File: config.mk
export PLATFORM = ihp-sg13g2
export DESIGN_NAME = pe_mem_arbiter
export DESIGN_NICKNAME = d
export VERILOG_FILES = /design/src/rtl/pe_mem_arbiter.sv
export SDC_FILE = /design/constraint.sdc
export NUM_CORES = 1
export LEC_CHECK = 0
export BUFFER_PORTS_ARGS = -buffer_cell sg13g2_buf_2
export CORE_UTILIZATION = 34
export CTS_BUF_LIST = sg13g2_buf_4 sg13g2_buf_8
export DETAILED_ROUTE_END_ITERATION = 12
export PLACE_DENSITY_LB_ADDON = 0.08
export RECOVER_POWER = 100
export SLEW_MARGIN = 25
export SYNTH_ARGS = -nofsm -noshare
export SYNTH_HDL_FRONTEND = slang
export SYNTH_SLANG_ARGS = --single-unit
File: constraint.sdc
create_clock -name clk -period 2.6 [get_ports clk]
set_clock_uncertainty 0.1 [all_clocks]
set_input_delay 0.39 -clock clk [delete_from_list [all_inputs] [get_ports clk]]
set_output_delay 0.39 -clock clk [all_outputs]
set_load 0.03 [all_outputs]
File: src/rtl/pe_mem_arbiter.sv
// Round-robin arbiter sharing one data-memory port between NUM_PE processing elements.
// One access in flight at a time; a stalled access is aborted with an error after TIMEOUT cycles.
module pe_mem_arbiter #(
  parameter int NUM_PE  = 4,
  parameter int ADDR_W  = 32,
  parameter int DATA_W  = 32,
  parameter int TIMEOUT = 64
) (
  input  logic                       clk,
  input  logic                       reset,
  input  logic [NUM_PE-1:0]          pe_mem_read,
  input  logic [NUM_PE-1:0]          pe_mem_write,
  input  logic [NUM_PE*ADDR_W-1:0]   pe_mem_address,
  input  logic [NUM_PE*DATA_W-1:0]   pe_mem_wdata,
  input  logic [NUM_PE*2-1:0]        pe_mem_size,
  output logic [NUM_PE-1:0]          pe_mem_ack,
  output logic [DATA_W-1:0]          pe_mem_rdata,
  output logic                       pe_mem_err,
  output logic                       mem_read,
  output logic                       mem_write,
  output logic [ADDR_W-1:0]          mem_address,
  output logic [DATA_W-1:0]          mem_wdata,
  output logic [1:0]                 mem_size,
  input  logic                       mem_ack,
  input  logic [DATA_W-1:0]          mem_rdata,
  output logic [$clog2(NUM_PE)-1:0]  grant_id,
  output logic                       busy
);
  localparam int IDW = $clog2(NUM_PE);
  localparam int IW1 = IDW + 1;
  localparam int CW  = $clog2(TIMEOUT + 1);

  typedef enum logic [1:0] {IDLE, ACCESS, DONE} state_t;
  state_t state, state_nx;

  logic [NUM_PE-1:0][ADDR_W-1:0] addr_a;
  logic [NUM_PE-1:0][DATA_W-1:0] wdata_a;
  logic [NUM_PE-1:0][1:0]        size_a;
  logic [NUM_PE-1:0]             req;
  logic [IDW-1:0]                rr_ptr, winner;
  logic [IW1-1:0]                idx;
  logic [CW-1:0]                 tmo_cnt;
  logic                          tmo_hit, acc_end;

  assign addr_a  = pe_mem_address;
  assign wdata_a = pe_mem_wdata;
  assign size_a  = pe_mem_size;
  assign req     = pe_mem_read | pe_mem_write;
  assign tmo_hit = (tmo_cnt == CW'(TIMEOUT - 1));
  assign acc_end = (state == ACCESS) && (mem_ack || tmo_hit);
  assign busy    = (state != IDLE);

  // Walk offsets from farthest to nearest so the nearest requester to rr_ptr wins.
  always_comb begin
    winner = rr_ptr;
    idx    = '0;
    for (int k = NUM_PE - 1; k >= 0; k--) begin
      idx = {1'b0, rr_ptr} + IW1'(k);
      if (idx >= IW1'(NUM_PE)) idx = idx - IW1'(NUM_PE);
      if (req[idx[IDW-1:0]]) winner = idx[IDW-1:0];
    end
  end

  always_comb begin
    state_nx = state;
    case (state)
      IDLE:    if (|req) state_nx = ACCESS;
      ACCESS:  if (acc_end) state_nx = DONE;
      DONE:    state_nx = IDLE;
      default: state_nx = IDLE;
    endcase
  end

  always_ff @(posedge clk or negedge reset) begin
    if (!reset) state <= IDLE;
    else        state <= state_nx;
  end

  always_ff @(posedge clk or negedge reset) begin
    if (!reset) begin
      pe_mem_ack   <= '0;
      pe_mem_rdata <= '0;
      pe_mem_err   <= 1'b0;
      mem_read     <= 1'b0;
      mem_write    <= 1'b0;
      mem_address  <= '0;
      mem_wdata    <= '0;
      mem_size     <= '0;
      grant_id     <= '0;
      rr_ptr       <= '0;
      tmo_cnt      <= '0;
    end else begin
      case (state)
        IDLE: if (|req) begin
          grant_id    <= winner;
          mem_address <= addr_a[winner];
          mem_wdata   <= wdata_a[winner];
          mem_size    <= size_a[winner];
          // A PE raising both strobes is treated as a store.
          mem_write   <= pe_mem_write[winner];
          mem_read    <= ~pe_mem_write[winner];
          tmo_cnt     <= '0;
        end
        ACCESS: begin
          tmo_cnt <= tmo_cnt + CW'(1);
          if (acc_end) begin
            mem_read   <= 1'b0;
            mem_write  <= 1'b0;
            pe_mem_ack <= NUM_PE'(1) << grant_id;
            pe_mem_err <= ~mem_ack;
            if (mem_ack && !mem_write) pe_mem_rdata <= mem_rdata;
          end
        end
        DONE: begin
          pe_mem_ack <= '0;
          pe_mem_err <= 1'b0;
          rr_ptr     <= (grant_id == IDW'(NUM_PE - 1)) ? '0 : grant_id + 1'b1;
        end
        default: ;
      endcase
    end
  end
endmodule
==> impl_metrics.toml, run 1 <==
[placed_design]
numPortBuffers = 414
gp_congestion = 0.634
dp_cells = 868
hpwl_um = 28500
pre_cts_ws_ns = 0.359
dpl_cell_area_um2 = 15400

[clocking]
cts.sinks = 118
cts_setup_buffers = 0
clkSlewWorstSetupHoldPaths_ns = 0.02
cts-root-buf = "buf_8"
clock_latency_ns = 0.30
htreeDepth = 5
clk_path_buf_depth = 3
holdBufCountCts = 0
ctsResizeCount = 0
cts_buffers = 49
cts_tree = "done"

[worst_hold_path]
hp-class = "in -> reg"

[logic_synthesis]
avgSynthCellArea_um2 = 27.3
synthTopCellsByArea = "dfrbpq_1 (50%), mux4_1 (22%), mux2_1 (16%)"
ys_warn_count = 1
synth_nets = 732
synth_cell_types = 30
synth_top_cell_by_area = "dfrbpq_1"
synth_seq_cells = 118
yosysSeqAreaShare = 0.498
postSynthCellCount = 425
synth_top_area_share = 0.498
syn_area_um2 = 11600

[outcome]
outcome = "finished with violations"
violations = "fanout limit"

[grt]
grt_max_degree = 17
grt_usage = 0.0908
grt_pass1_vias = 6223
grt_pass1_wl_um = 48200
antenna_found_initial = 0
gr-total-overflow = 0

[floorplanning]
design.core.area_um2 = 33400
dieArea_um2 = 48300
num_rows = 48
start_util = 0.347
ios = 415
tapCellCount = 0
fp.dieH_um = 220
die-width_um = 220

[worst_setup_path]
cp.required_ns = 2.68
crit_path_start_kind = "register"
path_max_fanout = 7
crit_type = "reg -> reg"
arrival_ns = 2.24
cp-end-kind = "register"

[cells_and_area]
final_area_um2 = 16300
antennaDiodeCount = 0
nets = 1226
layout-drive-gt1-share = 0.386
syn_to_final_growth_pct = 41.0
fillerInstances = 1903
fin_cells = 927

[sta]
setup_slack_ns = 0.437
grt_setup_unrepaired = "false"
drv_fanout = 1
post-route-period-util = 0.832
max_freq_ghz = 0.462
drv_slew = 0
setup_tns_ns = 0
hold_viol = 0
hold_slack_ns = 0.185
worstMarginPinSlew_ns = 0.612
setup_violations = 0
relSlewSlack = 0.756
period_needed_ns = 2.16

[route]
final_antenna_net_count = 0
first_iter_violations = 165
firstDrtPassIters = 5
vias_per_cell = 5.83
wl_per_cell_um = 36.2
wl_um = 33600
drc = 0
vias = 5409

[power_and_ir_drop]
ir_drop_mv = 6.47
p_int_uw = 7500
comb_power_share = 0.435
p_seq_frac = 0.377
switching_share = 0.295
powerDensity_nw_per_um2 = 651
p_leak_uw = 1.19
switchingPower_uw = 3140
clkPwrFrac = 0.189

[job]
maxCapViolations = 0
==> path summary, 6_finish.rpt <==
check | cells after the start | start | to | slack (ns)
worst max register to register | 8 | rr_ptr[1] | mem_wdata[16] | 0.44
max in group asynchronous | 4 | reset | mem_address[19] | 1.30
min in group asynchronous | 1 | reset | pe_mem_rdata[14] | 0.29
worst min register to register | 2 | pe_mem_ack[3] | pe_mem_ack[3] | 0.20
worst min-delay path | 2 | mem_rdata[10] | pe_mem_rdata[10] | 0.19
worst max-delay path | 8 | rr_ptr[1] | mem_wdata[16] | 0.44
==> state kept, by name, summed over array words and instances (netlist names) <==
register      count
mem_size          2
pe_mem_err        1
pe_mem_rdata     32
pe_mem_ack        4
mem_write         1
mem_address      32
tmo_cnt           7
grant_id          2
rr_ptr            2
mem_wdata        32
mem_read          1
state             2
==> kinds of logic after synthesis <==
logic type / after synthesis / synth area share
mux: 167 / 0.375
xor+xnor: 5 / 0.00626
simple gates: 60 / 0.0471
compound gates: 32 / 0.0277
flops: 118 / 0.498
buf+inv: 43 / 0.0458
==> power by group through the flow <==
| stage | clock network (uW) | registers (uW) | logic [uW] |
|---|---|---|---|
| after floorplan | 0 | 4700 | 2900 |
| after global placement | 0 | 4030 | 4850 |
| after detailed placement | 0 | 4040 | 4880 |
| after CTS | 2030 | 4040 | 4880 |
| after global routing | 2130 | 4090 | 4920 |
| final | 2010 | 4010 | 4630 |
==> Yosys cell counts <==
cell,count
a21o_1,1
a21oi_1,8
a221oi_1,4
a22oi_1,3
and2_1,3
buf_1,9
buf_16,2
buf_2,13
buf_4,3
buf_8,7
dfrbpq_1,118
inv_1,9
mux2_1,101
mux4_1,66
nand2_1,12
nand2b_1,3
nand3_1,2
nand3b_1,3
nand4_1,1
nor2_1,15
nor2_2,1
nor2b_1,2
nor3_1,3
nor3_2,3
nor4_1,2
o21ai_1,16
or2_1,8
or4_1,2
xnor2_1,1
xor2_1,4
==> area by class of cell <==
class                      count  area [um2]  share of cell area
sequential                   118        5780               0.354
multi-input combinational    264        5270               0.322
timing repair buffer         477        4040               0.247
clock buffer                  49        1160              0.0707
clock inverter                10        54.4             0.00333
inverter                       9        49.0             0.00300
==> cells in the final DEF, fill, tap and decap left out, types with 12 or more instances in the layout <==
master      n
buf_2     306
buf_1     169
dfrbpq_1  118
mux2_1    101
mux4_1     66
buf_8      50
inv_1      19
nor2_1     16
o21ai_1    16
nand2_1    12
==> per-layer routing <==
layer / vias up / wire length, um / track usage
Metal5: - / 0 / 0
Metal4: 0 / 290 / 0.000729
Metal3: 50 / 16400 / 0.158
Metal2: 2555 / 16900 / 0.209
Metal1: 2804 / - / -
==> worst max-delay path: stages, from the launching register on <==
cell,delay [ns]
dfrbpq_1,0.21
buf_1,0.13
nor3_1,0.18
a22oi_1,0.11
a221oi_1,0.26
buf_1,0.25
buf_1,0.34
mux4_1,0.32
mux2_1,0.12
==> stage by stage <==
stage	total power [uW]	utilization
6_report	10600	0.489
5_1_grt	11100	0.489
2_1_floorplan	7600	-
4_1_cts	11000	0.497
3_5_place_dp	8920	0.460
3_3_place_gp	8880	0.460
Power figures use the tool's default switching activity.
==> inputs of run 2 (changes only) <==
Clock period 2.6 ns to 2.3 ns, I/O delays scaled along.
==> run 2 against run 1 <==
Against the previous run:
- the flow still finishes with violations (fanout limit)
- wire length increased by 0.60%
- clock power grew 13%
- sequential power rose by 13%
- maximum frequency is 9.1% higher
- worst setup slack worse by 0.12 ns
- hold slack worse by 0.046 ns
- via count rose by 0.52%
- die area stayed put
- global-route usage is essentially flat
- power grew 13%
- highest routed layer unchanged
==> impl_metrics.toml, run 2 (same netlist as run 1, synthesis figures left out) <==
[outcome]
outcome = "finished with violations"
violations = "fanout limit"

[worst_hold_path]
hp-start = "mem_rdata[19]"
hp-class = "in -> reg"

[worst_setup_path]
path_max_fanout = 8
critPathLaunch = "rr_ptr[1]"
max_stage_delay_ns = 0.32
critical_path.slowest_cell = "mux4_1"
crit_type = "reg -> reg"
cp-end-kind = "register"
cp.required_ns = 2.38
crit_family = "buffers and inverters"
crit_buf_inv = 3
crit_top_cell = "buf_1"
r2r_start = "rr_ptr[1]"
crit_path_start_kind = "register"
crit_chain = "buf_1 -> nor3_1 -> a22oi_1 -> a221oi_1 -> buf_1 -> buf_1 -> mux4_1 -> mux2_1"
arrival_ns = 2.06

[clocking]
cts_tree = "done"
htreeDepth = 5
ctsResizeCount = 0
cts_buffers = 49
clk_path_buf_depth = 3
cts_setup_buffers = 0
clkSlewWorstSetupHoldPaths_ns = 0.02
clock_latency_ns = 0.30
cts-root-buf = "buf_8"
holdBufCountCts = 0
cts.sinks = 118

[job]
maxCapViolations = 0

[grt]
grt_pass1_vias = 6169
gr-total-overflow = 0
antenna_found_initial = 0
grt_pass1_wl_um = 48200
grt_max_degree = 17
grt_usage = 0.0906

[route]
final_antenna_net_count = 0
first_iter_violations = 250
wl_per_cell_um = 36.3
vias = 5437
wl_um = 33800
vias_per_cell = 5.83
drc = 0
firstDrtPassIters = 4

[floorplanning]
num_rows = 48
tapCellCount = 0
fp.dieH_um = 220
ios = 415
start_util = 0.347
die-width_um = 220
dieArea_um2 = 48300
design.core.area_um2 = 33400

[cells_and_area]
layout_common_cells = "buf_2 (310), buf_1 (168), dfrbpq_1 (118)"
syn_to_final_growth_pct = 41.5
nets = 1231
final_common_cell = "buf_2"
layout-drive-gt1-share = 0.391
reg_top3 = "mem_address: 32 flops, mem_wdata: 32 flops, pe_mem_rdata: 32 flops"
fillerInstances = 1944
antennaDiodeCount = 0
fin_util = 0.491

[sta]
hold_viol = 0
grt_setup_unrepaired = "false"
setup_tns_ns = 0
period_needed_ns = 1.98
setup_violations = 0
worstMarginPinSlew_ns = 0.532
post-route-period-util = 0.862
drv_slew = 0
drv_fanout = 1
relSlewSlack = 0.788
max_freq_ghz = 0.504

[power_and_ir_drop]
p_leak_uw = 1.18
powerDensity_nw_per_um2 = 735
ir_drop_mv = 5.44

[placed_design]
numPortBuffers = 414
gp_congestion = 0.647
hpwl_um = 28900
run 2: cell types whose count changed in the layout (fill, tap and decap cells not counted):
cell / previous run / this run
buf_1: 169 / 168
buf_2: 306 / 310
buf_4: 1 / 3
run 2: layout make-up:
class	count	area (um2)	share of cell area
multi-input combinational	264	5270	0.321
clock buffer	49	1160	0.0704
sequential	118	5780	0.352
timing repair buffer	482	4100	0.250
inverter	9	49.0	0.00299
clock inverter	10	54.4	0.00332
run 2: worst paths after layout:
check,slack [ns],cells after the start,endpoint
max,0.32,8,mem_wdata[11]
min in group asynchronous,0.40,2,pe_mem_rdata[9]
min,0.14,2,pe_mem_rdata[19]
min reg2reg,0.19,2,pe_mem_ack[2]
max reg2reg,0.32,8,mem_wdata[11]
max in group asynchronous,1.02,4,mem_address[0]
run 2: power breakdown:
part | total (uW) | switching [uW] | internal [uW]
Sequential | 4530 | 347 | 4180
Clock | 2280 | 714 | 1570
Combinational | 5240 | 2490 | 2750
Total | 12100 | 3550 | 8500
run 2: worst register-to-register path: stages (launching register included):
cell	delay [ns]
dfrbpq_1	0.24
buf_1	0.12
nor3_1	0.18
a22oi_1	0.11
a221oi_1	0.20
buf_1	0.15
buf_1	0.32
mux4_1	0.32
mux2_1	0.12
run 2: per-layer routing:
metal | share of wire | wire length (um) | track usage
Metal2 | 0.50 | 16900 | 0.208
Metal3 | 0.49 | 16500 | 0.159
Metal4 | 0.013 | 456 | 0
Metal5 | 0 | 0 | 0
run 2: through the flow:
stage	setup WS, ns	cell area, um2	std cells	total power [uW]	hold WS (ns)
floorplan	0.670	11600	425	8590	0.179
global placement	0.223	15400	873	10100	0.193
detailed placement	0.202	15400	873	10100	0.198
CTS	0.410	16700	932	12400	0.120
global route	0.171	16400	932	12600	0.110
finish	0.317	16400	932	12100	0.139
==> inputs of run 3 (changes only) <==
Settings changed: REMOVE_ABC_BUFFERS set to 1.
==> run 3 against run 2 <==
Against the previous run:
- power rose by 1.1%
- largest cell class unchanged
- count of clock-buffer cells in the layout did not move
- the flow still finishes with violations (fanout limit)
- highest routed layer unchanged
- hold slack worse by 0.0027 ns
- sequential cell count unchanged
==> impl_metrics.toml, run 3 (same netlist as run 1, synthesis figures left out) <==
[outcome]
outcome = "finished with violations"
violations = "fanout limit"

[worst_setup_path]
crit_end = "mem_address[7]"
path_max_fanout = 8
cp-end-kind = "register"
r2r_start = "rr_ptr[1]"
r2r_end = "mem_address[7]"
arrival_ns = 1.96
r2r_slack_ns = 0.42
critPathLaunch = "rr_ptr[1]"
crit_type = "reg -> reg"
crit_path_start_kind = "register"
rr_worst_depth = 7
cp.required_ns = 2.38

[floorplanning]
ios = 415
start_util = 0.347
dieArea_um2 = 48300
fp.dieH_um = 220
num_rows = 48
die-width_um = 220
tapCellCount = 0
design.core.area_um2 = 33400

[cells_and_area]
syn_to_final_growth_pct = 42.6
fin_cells = 931
nets = 1230
layout_common_cells = "buf_2 (308), buf_1 (159), dfrbpq_1 (118)"
reg_top3 = "mem_address: 32 flops, mem_wdata: 32 flops, pe_mem_rdata: 32 flops"
antennaDiodeCount = 0
layout-drive-gt1-share = 0.401
final_common_cell = "buf_2"
fin_util = 0.495
fillerInstances = 1879

[clocking]
cts_buffers = 49
cts-root-buf = "buf_8"
htreeDepth = 5
clkSlewWorstSetupHoldPaths_ns = 0.02
holdBufCountCts = 0
clk_path_buf_depth = 3
cts_setup_buffers = 0
ctsResizeCount = 0
cts.sinks = 118
cts_tree = "done"
clock_latency_ns = 0.30

[sta]
period_needed_ns = 1.88
grt_setup_unrepaired = "false"
setup_violations = 0
worstMarginPinSlew_ns = 0.637
drv_slew = 0
drv_fanout = 1
hold_viol = 0
max_freq_ghz = 0.532
relSlewSlack = 0.746
post-route-period-util = 0.817

[route]
firstDrtPassIters = 4
wl_per_cell_um = 36.5
wl_um = 34000
first_iter_violations = 197
drc = 0
final_antenna_net_count = 0
vias_per_cell = 5.83
vias = 5424

[worst_hold_path]
hp-class = "in -> reg"

[grt]
grt_pass1_wl_um = 48800
grt_pass1_vias = 6197
grt_max_degree = 17
grt_usage = 0.0924
antenna_found_initial = 0
gr-total-overflow = 0

[power_and_ir_drop]
ir_drop_mv = 6.74
powerDensity_nw_per_um2 = 737
p_leak_uw = 1.19

[placed_design]
dp_cells = 872
gp_congestion = 0.659
hpwl_um = 29100
numPortBuffers = 414

[job]
maxCapViolations = 0
## run 3: per-layer routing
layer / global-route usage / vias to the layer above / routed length, um
Metal1: - / 2817 / -
Metal2: 0.213 / 2541 / 16900
Metal3: 0.161 / 66 / 16700
Metal4: 0.000638 / 0 / 376
Metal5: 0 / - / 0
## run 3: worst min-delay path by stage
| stage | from | end | slack, ns | cells past startpoint |
|---|---|---|---|---|
| detailed placement | pe_mem_ack[0] | pe_mem_ack[0] | 0.19 | 2 |
| global placement | pe_mem_ack[3] | pe_mem_ack[3] | 0.18 | 2 |
| CTS | mem_rdata[4] | pe_mem_rdata[4] | 0.11 | 2 |
| global route | mem_rdata[4] | pe_mem_rdata[4] | 0.1 | 2 |
| floorplan | tmo_cnt[5] | tmo_cnt[5] | 0.18 | 2 |
| finish | mem_rdata[4] | pe_mem_rdata[4] | 0.14 | 2 |
## run 3: area by class of cell
cell class	count	area (um2)	share of cell area
Sequential cell	118	5780	0.349
Multi-Input combinational cell	264	5280	0.319
Timing Repair Buffer	481	4220	0.255
Clock buffer	49	1160	0.0699
Clock inverter	10	54.4	0.00329
Inverter	9	49.0	0.00296
## run 3: metrics by stage
step / setup TNS [ns] / total power (uW) / hold slack (ns) / cell area [um2] / setup slack, ns
2_1_floorplan: -396.46 / 9340 / 0.181 / 11100 / -5.65
3_3_place_gp: 0 / 10200 / 0.183 / 15600 / 0.274
3_5_place_dp: 0 / 10300 / 0.187 / 15600 / 0.244
4_1_cts: 0 / 12600 / 0.114 / 16800 / 0.496
5_1_grt: 0 / 12800 / 0.0954 / 16500 / 0.227
6_report: 0 / 12200 / 0.136 / 16500 / 0.422
## run 3: report_power, final
part	switching (uW)	internal [uW]
logic	2520	2870
registers	344	4180
clock network	708	1570
total	3570	8620
## run 3: critical path, stage by stage (launching register included)
cell and delay, ns:
dfrbpq_1 0.23, buf_1 0.16, o21ai_1 0.10, a221oi_1 0.25, buf_1 0.31, buf_1 0.28, mux4_1 0.21, mux2_1 0.12
